`src/rtl/ntt_stream_wrapper_if.sv`:
```
// Streaming coefficient bus for the NTT wrapper: a load stream in and a result stream out.
// The wrapper connects through the slave modport, and the traffic source/sink through the master modport.
interface ntt_stream_wrapper_if #(
  parameter int unsigned N = 17
);
  logic         in_valid;
  logic         in_ready;
  logic [N-1:0] in_data;
  logic         in_inv;
  logic         out_valid;
  logic         out_ready;
  logic [N-1:0] out_data;
  logic         out_last;

  modport master (
    output in_valid, in_data, in_inv, out_ready,
    input  in_ready, out_valid, out_data, out_last
  );

  modport slave (
    input  in_valid, in_data, in_inv, out_ready,
    output in_ready, out_valid, out_data, out_last
  );
endinterface

```
`src/rtl/ntt_stream_wrapper.sv`:
```
// Serial-to-parallel loader and parallel-to-serial unloader around the NTT/INTT processing unit.
// The load buffer drives pu_a directly, so it is written only in LOAD and held through KICK and RUN.
module ntt_stream_wrapper #(
  parameter int unsigned N   = 17,
  parameter int unsigned D   = 16,
  parameter int unsigned LAT = 4
) (
  input  logic                  clk,
  input  logic                  rst,
  ntt_stream_wrapper_if.slave   s,
  output logic                  busy,
  output logic [D*N-1:0]        pu_a,
  output logic                  pu_inv,
  output logic                  pu_rst,
  input  logic [D*N-1:0]        pu_an
);
  localparam int unsigned IW = $clog2(D);
  localparam int unsigned RW = $clog2(LAT + 1);

  typedef enum logic [1:0] {LOAD, KICK, RUN, DRAIN} state_e;

  state_e         state_q, state_d;
  logic [IW-1:0]  in_idx_q, in_idx_d;
  logic [IW-1:0]  out_idx_q, out_idx_d;
  logic [RW-1:0]  run_cnt_q, run_cnt_d;
  logic [D*N-1:0] abuf_q, abuf_d;
  logic [D*N-1:0] obuf_q, obuf_d;
  logic           inv_q, inv_d;

  always_ff @(posedge clk) begin
    if (rst) begin
      state_q   <= LOAD;
      in_idx_q  <= '0;
      out_idx_q <= '0;
      run_cnt_q <= '0;
      abuf_q    <= '0;
      obuf_q    <= '0;
      inv_q     <= 1'b0;
    end else begin
      state_q   <= state_d;
      in_idx_q  <= in_idx_d;
      out_idx_q <= out_idx_d;
      run_cnt_q <= run_cnt_d;
      abuf_q    <= abuf_d;
      obuf_q    <= obuf_d;
      inv_q     <= inv_d;
    end
  end

  always_comb begin
    state_d   = state_q;
    in_idx_d  = in_idx_q;
    out_idx_d = out_idx_q;
    run_cnt_d = run_cnt_q;
    abuf_d    = abuf_q;
    obuf_d    = obuf_q;
    inv_d     = inv_q;
    case (state_q)
      LOAD: begin
        if (s.in_valid && s.in_ready) begin
          abuf_d[in_idx_q*N +: N] = s.in_data;
          if (in_idx_q == '0) inv_d = s.in_inv;
          if (in_idx_q == IW'(D - 1)) begin
            in_idx_d = '0;
            state_d  = KICK;
          end else begin
            in_idx_d = in_idx_q + 1'b1;
          end
        end
      end
      KICK: begin
        run_cnt_d = '0;
        state_d   = RUN;
      end
      RUN: begin
        run_cnt_d = run_cnt_q + 1'b1;
        // Capture on run_cnt == LAT: the PU gets LAT full cycles after pu_rst drops, and the
        // first output appears LAT+2 cycles after the final input handshake.
        if (run_cnt_q == RW'(LAT)) begin
          obuf_d    = pu_an;
          out_idx_d = '0;
          run_cnt_d = '0;
          state_d   = DRAIN;
        end
      end
      DRAIN: begin
        if (s.out_valid && s.out_ready) begin
          if (out_idx_q == IW'(D - 1)) begin
            out_idx_d = '0;
            state_d   = LOAD;
          end else begin
            out_idx_d = out_idx_q + 1'b1;
          end
        end
      end
      default: state_d = LOAD;
    endcase
  end

  always_comb begin
    s.in_ready  = !rst && (state_q == LOAD);
    s.out_valid = !rst && (state_q == DRAIN);
    s.out_data  = obuf_q[out_idx_q*N +: N];
    s.out_last  = s.out_valid && (out_idx_q == IW'(D - 1));
    busy        = !rst && ((state_q != LOAD) || (in_idx_q != '0));
    pu_rst      = rst || (state_q == KICK);
    pu_a        = abuf_q;
    pu_inv      = inv_q;
  end
endmodule
```
`src/flat_wrapper.sv`:
```
// flat-port wrapper written by rule: the top's interface ports become plain ports
module ntt_stream_wrapper_flat 
#(
  parameter int unsigned N   = 17,
  parameter int unsigned D   = 16,
  parameter int unsigned LAT = 4
)
  (clk, rst, busy, pu_a, pu_inv, pu_rst, pu_an, s_in_valid, s_in_data, s_in_inv, s_out_ready, s_in_ready, s_out_valid, s_out_data, s_out_last);
  ntt_stream_wrapper_if #(.N(N)) s_i ();
  input  logic clk;
  input  logic rst;
  output logic busy;
  output logic [D*N-1:0] pu_a;
  output logic pu_inv;
  output logic pu_rst;
  input  logic [D*N-1:0] pu_an;
  input wire logic [$bits(s_i.in_valid)-1:0] s_in_valid;
  input wire logic [$bits(s_i.in_data)-1:0] s_in_data;
  input wire logic [$bits(s_i.in_inv)-1:0] s_in_inv;
  input wire logic [$bits(s_i.out_ready)-1:0] s_out_ready;
  output wire logic [$bits(s_i.in_ready)-1:0] s_in_ready;
  output wire logic [$bits(s_i.out_valid)-1:0] s_out_valid;
  output wire logic [$bits(s_i.out_data)-1:0] s_out_data;
  output wire logic [$bits(s_i.out_last)-1:0] s_out_last;
  assign s_i.in_valid = s_in_valid;
  assign s_i.in_data = s_in_data;
  assign s_i.in_inv = s_in_inv;
  assign s_i.out_ready = s_out_ready;
  assign s_in_ready = s_i.in_ready;
  assign s_out_valid = s_i.out_valid;
  assign s_out_data = s_i.out_data;
  assign s_out_last = s_i.out_last;
  ntt_stream_wrapper #(.N(N), .D(D), .LAT(LAT)) u_core (.clk(clk), .rst(rst), .s(s_i), .busy(busy), .pu_a(pu_a), .pu_inv(pu_inv), .pu_rst(pu_rst), .pu_an(pu_an));
endmodule
```
`config.mk`:
```
export PLATFORM = asap7
export DESIGN_NAME = ntt_stream_wrapper_flat
export DESIGN_NICKNAME = d
export VERILOG_FILES = /design/src/rtl/ntt_stream_wrapper_if.sv /design/src/rtl/ntt_stream_wrapper.sv /design/src/flat_wrapper.sv
export SDC_FILE = /design/constraint.sdc
export NUM_CORES = 1
export LEC_CHECK = 0
export ABC_AREA = 1
export ABC_CLOCK_PERIOD_IN_PS = 355
export BUFFER_PORTS_ARGS = -buffer_cell BUFx2_ASAP7_75t_R
export CORE_ASPECT_RATIO = 0.8
export CORE_MARGIN = 1
export CORE_UTILIZATION = 50
export CORNER = BC
export CTS_CLUSTER_DIAMETER = 8
export DETAILED_ROUTE_END_ITERATION = 8
export PLACE_DENSITY = 0.84
export SLEW_MARGIN = 15
export SYNTH_ARGS = -nofsm -noshare
export SYNTH_HDL_FRONTEND = slang
export SYNTH_SLANG_ARGS = --single-unit
export TNS_END_PERCENT = 20
```
`constraint.sdc`:
```
# times in ps, capacitances in fF
create_clock -name clk -period 355 [get_ports clk]
set_clock_uncertainty 10 [all_clocks]
set_input_delay 106.5 -clock clk [delete_from_list [all_inputs] [get_ports clk]]
set_output_delay 106.5 -clock clk [all_outputs]
set_load 2 [all_outputs]
```
==> metrics.log, run 1 <==
[metrics] status: finished with violations
[metrics] failing checks: max-slew violations, negative setup slack
[metrics] proportion of netlist area held by the largest area contributor: 39.5%
[metrics] Detailed Place HPWL: 8.50 mm
[metrics] total global routing overflow: 0
[metrics] overall via count from detail_route: 31200
[metrics] via/cell ratio: 7.89
[metrics] Cell Rows: 94
[metrics] final hold viol count: 0
[metrics] Synth cell types: 37
[metrics] placer congestion estimate: 0.617
[metrics] top library cells by usage in the layout, fill and taps aside: BUFx2_ASAP7_75t_R (579), AOI21x1_ASAP7_75t_R (564), DFFHQNx1_ASAP7_75t_R (554)
[metrics] launch instance of the worst register-to-register path: u_core.in_idx_q[3]$_SDFFE_PP0P_
[metrics] via count of the first global-routing pass: 27300
[metrics] buffer type at the clock tree root: BUFx8_ASAP7_75t_R
[metrics] final routed wirelength across all metal layers: 11.5 mm
[metrics] worst setup margin: -32.3 ps
[metrics] hold buffer count at cts: 0
[metrics] Clock transition at path regs: 13 ps
[metrics] worst endpoint data arrival time: 271 ps
[metrics] clock insertion delay at the later pin of the skew report: 72 ps
[metrics] post-layout util: 58.6%
[metrics] full die area: 944 um2
[metrics] violation count after the first detailed-route iteration: 837
[metrics] largest stage delay on the critical path: 46 ps
[metrics] Layout Nets: 3984
[metrics] boundary pin count: 589
[metrics] Tot GR Track Use: 13.9%
[metrics] post-synthesis cell area: 412 um2
[metrics] clock tree from TritonCTS: done
[metrics] RSZ-0062 raised after global routing: true
[metrics] number of buffers and inverters on the critical path: 5
[metrics] flops & latches, synth: 558
[metrics] detail-routed net length per standard cell: 2.91 um
[metrics] worst path required time: 239 ps
[metrics] Worst Setup SP: u_core.out_idx_q[1]$_SDFFE_PP0P_
[metrics] cells along the critical path: INVx3, BUFx6f, BUFx3, BUFx10, AOI21x1, OAI21x1, AOI21x1, OAI21x1, NAND2x1, BUFx3
[metrics] Slew HR: -14.4%
[metrics] width of the die: 34.1 um
[metrics] fillcell total: 3966
[metrics] Net Sw Power: 1.45 mW
[metrics] combinational group share of total power: 11.7%
[metrics] detailed-route DRC error count: 0
[metrics] maximum number of pins on one net before global-route repair: 113
[metrics] global-route wire length before repair: 16.3 mm
[metrics] area used by multi-input combinational logic: 210 um2
[metrics] origin of the worst min-delay path: u_core.pu_a[265]$_SDFFE_PP0P_
[metrics] Cell Int Power: 3.84 mW
[metrics] net switching share of the total power: 27.5%
[metrics] Seq/Total Area, Yosys: 39.5%
[metrics] area of the placeable core: 814 um2
[metrics] diode count: 0
[metrics] ANT nets after route: 0
[metrics] power density relative to cell area: 11100 nW/um2
[metrics] Leakage Power: 314 nW
[metrics] IO buf count: 588
[metrics] clk sink count: 558
[metrics] endpoints failing setup: 17
[metrics] post-layout min period: 387 ps
[metrics] Final Cycle Share: 109%
[metrics] fin. max-slew vios: 33
[metrics] synth-to-layout area growth: 15.8%
[metrics] CP max stage cell: DFFHQNx1_ASAP7_75t_R
[metrics] crit start category: register
[metrics] classification of the worst setup path: register to primary output
[metrics] commonest non-fill, non-tap cell in the layout: BUFx2_ASAP7_75t_R
[metrics] sequential share of power: 46.2%
[metrics] FF/Latch Area: 163 um2
[metrics] CP Capture Type: primary output
[metrics] mean area per synthesized cell: 0.129 um2
[metrics] CTS HTree Levels: 2
[metrics] starting utilization of the core area: 50.6%
[metrics] post-route design area: 477 um2
[metrics] top area cells in the synthesized netlist: DFFHQNx1_ASAP7_75t_R (39%), AOI21x1_ASAP7_75t_R (16%), OAI21x1_ASAP7_75t_R (8.7%)
[metrics] top fanout value on the critical path: 21
[metrics] Chip Height: 27.7 um
[metrics] worst min-delay path category: register to register
[metrics] Syn Inst Count: 3203
[metrics] share of final-layout standard cells stronger than drive strength 1: 31.7%
[metrics] IR Drop Worst-Case VDD: 0.00829 V
[metrics] share of power burned in the clock network: 42.1%
[metrics] warnings from Yosys: 1
[metrics] Worst path top cell family by delay: buffers and inverters
[metrics] Placement Cell Area: 449 um2
[metrics] Clock Path Buffers: 3
[metrics] pre-CTS WS: 29.4 ps
[metrics] transition time at the pin with the least slew margin: 366 ps
[metrics] upper clock frequency limit: 2580 MHz
[metrics] number of iterations in the first detailed-routing pass: 4
[metrics] cell type contributing the most total cell area after synthesis: DFFHQNx1_ASAP7_75t_R
[metrics] max-cap viol count: 0
[metrics] number of buffers inserted during clock tree synthesis: 36
[metrics] syn_nets: 3497
[kinds of logic after synthesis]
kind of cell	count (synthesis)	share of synthesized area, %
AOI/OAI and AO/OA	1241	34.5
xor gates and xnor gates	2	0.0778
buffers and inverters	694	9.92
DFF	558	39.5
and+or+nand+nor	708	16.0
[flip-flops by register name, indices dropped and copies added, names as in the netlist]
register	count
u_core.in_idx_q	4
u_core.obuf_q	272
u_core.out_idx_q	4
u_core.pu_a	272
u_core.pu_inv	1
u_core.run_cnt_q	3
u_core.state_q	2
[path summary, 6_finish.rpt]
path / cells after the start / to / slack, ps
setup / recovery: 10 / s_out_data[15] / -32
hold / removal: 1 / u_core.pu_a[265]$_SDFFE_PP0P_ / 25
setup reg to reg: 7 / u_core.pu_a[109]$_SDFFE_PP0P_ / 30
hold reg to reg: 1 / u_core.pu_a[265]$_SDFFE_PP0P_ / 25
[power groups by stage]
| stage | sequential (mW) | combinational, mW | clock, mW |
|---|---|---|---|
| after detailed placement | 2.53 | 0.601 | 0 |
| after floorplan | 2.51 | 0.464 | 0 |
| final | 2.45 | 0.619 | 2.23 |
| after global placement | 2.53 | 0.600 | 0 |
| after CTS | 2.45 | 0.610 | 2.22 |
| after global routing | 2.45 | 0.638 | 2.29 |
[cell usage after synthesis]
cell type               n
AOI21x1_ASAP7_75t_R   564
DFFHQNx1_ASAP7_75t_R  558
INVx1_ASAP7_75t_R     417
OAI21x1_ASAP7_75t_R   309
NOR2x1_ASAP7_75t_R    300
OA21x2_ASAP7_75t_R    292
NAND2x1_ASAP7_75t_R   224
BUFx2_ASAP7_75t_R     197
AND2x2_ASAP7_75t_R     49
AND5x1_ASAP7_75t_R     39
BUFx3_ASAP7_75t_R      37
AND3x1_ASAP7_75t_R     31
AOI211x1_ASAP7_75t_R   25
AO21x1_ASAP7_75t_R     20
OR3x1_ASAP7_75t_R      17
BUFx6f_ASAP7_75t_R     16
OAI22x1_ASAP7_75t_R    15
AOI22x1_ASAP7_75t_R    14
NAND3x1_ASAP7_75t_R     9
AND4x1_ASAP7_75t_R      8
NAND2x2_ASAP7_75t_R     8
BUFx4f_ASAP7_75t_R      7
INVx2_ASAP7_75t_R       7
OR4x1_ASAP7_75t_R       7
BUFx5_ASAP7_75t_R       6
NOR2x2_ASAP7_75t_R      6
BUFx4_ASAP7_75t_R       4
NAND3x2_ASAP7_75t_R     3
NOR3x2_ASAP7_75t_R      3
INVx3_ASAP7_75t_R       2
NOR3x1_ASAP7_75t_R      2
OA211x2_ASAP7_75t_R     2
BUFx12f_ASAP7_75t_R     1
OR2x2_ASAP7_75t_R       1
OR5x1_ASAP7_75t_R       1
XNOR2x2_ASAP7_75t_R     1
XOR2x2_ASAP7_75t_R      1
[worst reg2reg max path: cells and delay by family, from the launching register on]
family,cells,stage delay [ps]
flops,1,65
simple gates,3,132
compound gates,2,31
buf+inv,2,75
[metrics by stage]
step	instances	setup TNS (ps)	hold WS [ps]	total power [mW]
finish	3950	-497	24.8	5.29
global route	3950	-673	25.0	5.38
detailed placement	3841	0	24.5	3.13
floorplan	3203	0	23.3	2.98
global placement	3841	0	24.4	3.13
CTS	3914	-476	24.6	5.28
[final cells by class]
cell class	instances	share of cell area, %
clock buffers	48	3.05
clock inverters	14	0.779
inverters	426	3.97
multi-input cells	1951	43.9
flip-flops and latches	558	34.1
well taps	236	1.44
repair buffers	717	12.7
[what timing repair did]
action,in CTS,in global routing
gates cloned,7,7
resized for setup,61,50
setup buffers,4,29
setup endpoints to repair,19,19
pin swaps,3,41
[per-layer routing]
| layer | routed length, um | vias up | GRT usage [%] | part of all wire, % |
|---|---|---|---|---|
| M5 | 636 | 4 | 4.26 | 5.5 |
| M3 | 5000 | 2480 | 25.1 | 43 |
| M6 | 3 | 2 | 0 | 0.026 |
| M4 | 1760 | 531 | 5.69 | 15 |
| M1 | - | 11400 | - | - |
| M2 | 4100 | 16700 | 33.8 | 36 |
| M7 | 0 | - | 0 | 0 |
(Power assumes the default switching activity.)
==> run 2, diff against run 1 <==
--- a/config.mk
+++ b/config.mk
@@ -14,7 +14,7 @@
 export CORNER = BC
 export CTS_CLUSTER_DIAMETER = 8
 export DETAILED_ROUTE_END_ITERATION = 8
-export PLACE_DENSITY = 0.84
+export PLACE_DENSITY = 0.86
 export SLEW_MARGIN = 15
 export SYNTH_ARGS = -nofsm -noshare
 export SYNTH_HDL_FRONTEND = slang
==> run 2 against run 1 <==
The flow finishes with violations (negative setup slack). Critical path depth shrank 2. Register-to-register slack gained 14 ps. Sequential power is essentially flat. Wire length grew 1.6%. Core utilization shrank 0.22 points.
==> metrics.log, run 2 (synthesized netlist as in run 1, its figures left out) <==
[metrics] origin of the worst min-delay path: u_core.pu_a[256]$_SDFFE_PP0P_
[metrics] post-layout instance count excluding filler cells: 3946
[metrics] global-route wire length before repair: 16.7 mm
[metrics] ANT nets after route: 0
[metrics] failing checks: negative setup slack
[metrics] final hold viol count: 0
[metrics] Layout Nets: 3976
[metrics] worst-case reg-to-reg path depth: 5
[metrics] Clock transition at path regs: 15 ps
[metrics] M3 wire length: 4.94 mm
[metrics] detailed-route DRC error count: 0
[metrics] post-layout util: 58.4%
[metrics] starting utilization of the core area: 50.6%
[metrics] IO buf count: 588
[metrics] CP Capture Type: primary output
[metrics] post-route design area: 476 um2
[metrics] Final Cycle Share: 112%
[metrics] Clock Path Buffers: 3
[metrics] full die area: 944 um2
[metrics] power density relative to cell area: 11100 nW/um2
[metrics] Placement Cell Area: 451 um2
[metrics] Inst Count DP: 3852
[metrics] Worst path top cell family by delay: buffers and inverters
[metrics] max-cap viol count: 0
[metrics] WHS Path Cells: 1
[metrics] launch instance of the worst register-to-register path: u_core.state_q[0]$_SDFFE_PP0P_
[metrics] synth-to-layout area growth: 15.3%
[metrics] worst setup margin: -44.0 ps
[metrics] total global routing overflow: 0
[metrics] maximum number of pins on one net before global-route repair: 99
[metrics] detail-routed net length per standard cell: 2.96 um
[metrics] largest stage delay on the critical path: 56 ps
[metrics] top library cells by usage in the layout, fill and taps aside: BUFx2_ASAP7_75t_R (578), AOI21x1_ASAP7_75t_R (564), DFFHQNx1_ASAP7_75t_R (554)
[metrics] endpoints failing setup: 18
[metrics] width of the die: 34.1 um
[metrics] CTS HTree Levels: 2
[metrics] CP max stage cell: DFFHQNx3_ASAP7_75t_R
[metrics] clock insertion delay at the later pin of the skew report: 74 ps
[metrics] buffer type at the clock tree root: BUFx8_ASAP7_75t_R
[metrics] boundary pin count: 589
[metrics] worst path required time: 239 ps
[metrics] via/cell ratio: 7.95
[metrics] worst min-delay path category: register to register
[metrics] placer congestion estimate: 0.628
[metrics] clock tree from TritonCTS: done
[metrics] hold buffer count at cts: 0
[metrics] clk sink count: 558
[metrics] transition time at the pin with the least slew margin: 307 ps
[metrics] status: finished with violations
[metrics] number of iterations in the first detailed-routing pass: 4
[metrics] pre-CTS WS: 30.0 ps
[metrics] number of cells on the critical path: 8
[metrics] number of buffers and inverters on the critical path: 3
[metrics] Cell Rows: 94
[metrics] Leakage Power: 310 nW
[metrics] Tot GR Track Use: 14.3%
[metrics] worst hold path endpoint: u_core.pu_a[256]$_SDFFE_PP0P_
[metrics] final total negative setup slack: -656 ps
[metrics] RSZ-0062 raised after global routing: true
[metrics] violation count after the first detailed-route iteration: 775
[metrics] endpoint of the most critical register-to-register path: u_core.obuf_q[177]$_SDFFE_PP0P_
[metrics] Detailed Place HPWL: 8.83 mm
[metrics] flop-to-flop setup slack: 44 ps
[metrics] via count of the first global-routing pass: 27300
[metrics] crit start category: register
[metrics] fin. max-slew vios: 0
[metrics] overall power after layout: 5.29 mW
[metrics] Slew HR: 4.10%
[metrics] share of final-layout standard cells stronger than drive strength 1: 31.5%
[metrics] Chip Height: 27.7 um
[metrics] M4 layer wire length in the routed design: 1.96 mm
[metrics] area of the placeable core: 814 um2
[metrics] classification of the worst setup path: register to primary output
[metrics] wl on M2: 4.12 mm
[metrics] number of buffers inserted during clock tree synthesis: 37
[metrics] worst endpoint data arrival time: 283 ps
[metrics] Min Hold Slack: 24.3 ps
[metrics] diode count: 0
[metrics] post-layout min period: 399 ps
[metrics] upper clock frequency limit: 2510 MHz
[metrics] overall via count from detail_route: 31400
[metrics] IR Drop Worst-Case VDD: 0.00815 V
[metrics] top fanout value on the critical path: 36
[metrics] cells along the critical path: BUFx12f, BUFx16f, AOI21x1, OAI21x1, AOI21x1, OAI21x1, NAND2x1, BUFx2
[metrics] final routed wirelength across all metal layers: 11.7 mm
[metrics] commonest non-fill, non-tap cell in the layout: BUFx2_ASAP7_75t_R
-- run 2: power by group --
group	leakage, nW	internal [mW]	switching (mW)
combinational	201	0.206	0.414
sequential	92.3	2.41	0.0320
clock	16.5	1.15	1.08
total	310	3.77	1.52
-- run 2: how the worst max path moves through the flow --
| stage | end | from |
|---|---|---|
| global placement | s_out_data[6] | u_core.out_idx_q[0]$_SDFFE_PP0P_ |
| global route | s_out_data[7] | u_core.out_idx_q[0]$_SDFFE_PP0P_ |
| floorplan | busy | rst |
| detailed placement | s_out_data[6] | u_core.out_idx_q[0]$_SDFFE_PP0P_ |
| finish | s_out_data[9] | u_core.out_idx_q[0]$_SDFFE_PP0P_ |
| CTS | s_out_data[1] | u_core.out_idx_q[0]$_SDFFE_PP0P_ |
-- run 2: routing by layer --
layer	global-route usage [%]	part of all wire [%]
M6	0.125	0.094
M3	25.2	42
M4	6.72	17
M7	0	0
M5	4.33	5.5
M2	34.9	35
-- run 2: repair_timing --
item,in CTS,in global routing
endpoints found under the setup margin,19,20
setup buffers,13,9
resized for setup,62,3
gates cloned,4,2
pin swaps,46,15
-- run 2: final cells by class --
cell class                      count  area [um2]
Timing Repair Buffer              708        59.0
Clock inverter                     22        5.38
Clock buffer                       45        13.3
Tap cell                          236        6.88
Inverter                          426        19.0
Sequential cell                   558         163
Fill cell                        3858         339
Multi-Input combinational cell   1951         209
-- run 2: worst register-to-register path: cells and delay by family (launching register included) --
| family | cells | stage delay [ps] |
|---|---|---|
| and+or+nand+nor | 1 | 51 |
| DFF | 1 | 59 |
| AOI/OAI and AO/OA | 2 | 118 |
| buffers and inverters | 2 | 62 |
==> run 3, diff against run 2 <==
==> constraint.sdc (replaced) <==
# times in ps, capacitances in fF
create_clock -name clk -period 355 [get_ports clk]
set_clock_uncertainty 10 [all_clocks]
set_input_delay 106.5 -clock clk [delete_from_list [all_inputs] [get_ports clk]]
set_output_delay 106.5 -clock clk [all_outputs]
set_load 1 [all_outputs]
==> run 3 against run 2 <==
Non-clock buffer count rose by 5. Wire length increased by 0.63%. Global-route usage up 0.12 points. Largest power group unchanged. Combinational power is 1% higher. Cell count unchanged. Design area is 0.13% higher. Clock power shrank 4%. Critical path depth increased by 2. The run still ends with negative setup slack unresolved. Worst hold slack better by 0.31 ps.
==> metrics.log, run 3 (synthesized netlist as in run 1, its figures left out) <==
[metrics] RSZ-0062 raised after global routing: true
[metrics] clk sink count: 558
[metrics] CP max stage cell: DFFHQNx3_ASAP7_75t_R
[metrics] placer congestion estimate: 0.618
[metrics] M4 GRT Util: 5.99%
[metrics] flop-to-flop setup slack: 35 ps
[metrics] Leakage Power: 313 nW
[metrics] Min Hold Slack: 24.6 ps
[metrics] largest stage delay on the critical path: 52 ps
[metrics] boundary pin count: 589
[metrics] Cell Int Power: 3.76 mW
[metrics] endpoints failing setup: 17
[metrics] top fanout value on the critical path: 11
[metrics] Chip Height: 27.7 um
[metrics] overall via count from detail_route: 31500
[metrics] IO buf count: 588
[metrics] pre-CTS WS: 29.6 ps
[metrics] via count of the first global-routing pass: 27600
[metrics] number of iterations in the first detailed-routing pass: 4
[metrics] total global routing overflow: 0
[metrics] detailed-route DRC error count: 0
[metrics] commonest non-fill, non-tap cell in the layout: BUFx2_ASAP7_75t_R
[metrics] diode count: 0
[metrics] M2 usage in global routing: 35.4%
[metrics] post-route design area: 476 um2
[metrics] Slew HR: 7.83%
[metrics] Placement Cell Area: 451 um2
[metrics] full die area: 944 um2
[metrics] detail-routed net length per standard cell: 2.98 um
[metrics] Tot GR Track Use: 14.5%
[metrics] Layout Nets: 3979
[metrics] combinational group share of total power: 12.0%
[metrics] share of final-layout standard cells stronger than drive strength 1: 31.8%
[metrics] failing checks: negative setup slack
[metrics] launch instance of the worst register-to-register path: u_core.in_idx_q[1]$_SDFFE_PP0P_
[metrics] power density relative to cell area: 10900 nW/um2
[metrics] transition time at the pin with the least slew margin: 295 ps
[metrics] worst min-delay path category: register to register
[metrics] number of buffers inserted during clock tree synthesis: 35
[metrics] starting utilization of the core area: 50.6%
[metrics] Cell Rows: 94
[metrics] cells along the critical path: BUFx6f, INVx6, BUFx24, BUFx4f, NOR2x2, OAI21x1, AOI21x1, OAI21x1, NAND2x1, BUFx2
[metrics] net switching share of the total power: 27.6%
[metrics] upper clock frequency limit: 2580 MHz
[metrics] endpoint of the most critical register-to-register path: u_core.pu_a[199]$_SDFFE_PP0P_
[metrics] global-route wire length before repair: 16.8 mm
[metrics] worst setup margin: -33.0 ps
[metrics] worst path required time: 239 ps
[metrics] FF/Latch Area: 163 um2
[metrics] worst endpoint data arrival time: 272 ps
[metrics] busiest grt layer: M2
[metrics] Detailed Place HPWL: 8.83 mm
[metrics] crit start category: register
[metrics] clock insertion delay at the later pin of the skew report: 72 ps
[metrics] status: finished with violations
[metrics] M3 Track Usage GR: 25.5%
[metrics] area of the placeable core: 814 um2
[metrics] top library cells by usage in the layout, fill and taps aside: BUFx2_ASAP7_75t_R (580), AOI21x1_ASAP7_75t_R (564), DFFHQNx1_ASAP7_75t_R (553)
[metrics] share of power burned in the clock network: 41.0%
[metrics] worst hold path endpoint: u_core.pu_a[262]$_SDFFE_PP0P_
[metrics] most frequent CP cell: OAI21x1_ASAP7_75t_R
[metrics] Net Sw Power: 1.43 mW
[metrics] via/cell ratio: 7.99
[metrics] Final Cycle Share: 109%
[metrics] maximum number of pins on one net before global-route repair: 86
[metrics] WHS Path Cells: 1
[metrics] violation count after the first detailed-route iteration: 584
[metrics] worst-case reg-to-reg path depth: 7
[metrics] Clock transition at path regs: 16 ps
[metrics] Inst Count DP: 3850
[metrics] fillcell total: 3964
[metrics] fin. max-slew vios: 0
[metrics] classification of the worst setup path: register to primary output
[metrics] Clock Path Buffers: 3
[metrics] ANT nets after route: 0
[metrics] sequential share of power: 47.0%
[metrics] CTS HTree Levels: 2
[metrics] post-layout min period: 388 ps
[metrics] width of the die: 34.1 um
[metrics] hold buffer count at cts: 0
[metrics] synth-to-layout area growth: 15.5%
[metrics] CP Capture Type: primary output
[metrics] final hold viol count: 0
[metrics] final total negative setup slack: -520 ps
[metrics] overall power after layout: 5.19 mW
[metrics] buffer type at the clock tree root: BUFx8_ASAP7_75t_R
[metrics] post-layout util: 58.5%
[metrics] max-cap viol count: 0
[metrics] Worst Setup SP: u_core.out_idx_q[0]$_SDFFE_PP0P_
[metrics] IR Drop Worst-Case VDD: 0.00736 V
[metrics] area used by multi-input combinational logic: 210 um2
[metrics] final routed wirelength across all metal layers: 11.8 mm
[metrics] clock tree from TritonCTS: done
[metrics] origin of the worst min-delay path: u_core.pu_a[262]$_SDFFE_PP0P_
[metrics] post-layout instance count excluding filler cells: 3946
-- run 3: changes by cell type in the layout (fill, tap and decap cells not counted), sizes merged --
cell | previous run | this run
INV | 438 | 434
BUF | 753 | 760
CKINVDC | 10 | 7
-- run 3: layer usage --
layer  routed length (um)  part of all wire, %
M3                   4980                   42
M2                   4190                   36
M7                      0                    0
M5                    678                  5.8
M4                   1890                   16
M6                      8                0.068
-- run 3: worst max-delay path by stage --
stage                     slack [ps]  cells after the start        endpoint
final                            -33                     10   s_out_data[9]
after global routing             -46                     10   s_out_data[4]
after CTS                        -31                      9   s_out_data[4]
after detailed placement          30                      8  s_out_data[15]
after global placement            32                      8  s_out_data[10]
after floorplan                    7                      5            busy
-- run 3: final cells by class --
cell class,count,share of cell area (%)
clock inverter,15,0.729
timing repair buffer,713,12.7
multi-input combinational,1951,44.1
tap,236,1.45
clock buffer,47,2.86
inverter,426,3.98
sequential,558,34.2
-- run 3: power by group through the flow --
stage	registers, mW	logic, mW	clock network, mW
CTS	2.45	0.617	2.12
floorplan	2.51	0.454	0
global placement	2.52	0.603	0
global route	2.44	0.645	2.19
finish	2.44	0.626	2.13
detailed placement	2.52	0.604	0
-- run 3: worst max-delay path, delay by kind of cell, from the launching register on --
family / cells / cell delay [ps]
and+or+nand+nor: 2 / 17
buffers and inverters: 5 / 78
AOI/OAI and AO/OA: 3 / 42
DFF: 1 / 52
-- run 3: what timing repair did --
item | 4_1_cts | 5_1_grt
pin swaps | 36 | 23
setup buffers | 9 | 9
setup endpoints to repair | 19 | 19
resized for setup | 66 | 10
cloned | 12 | 2
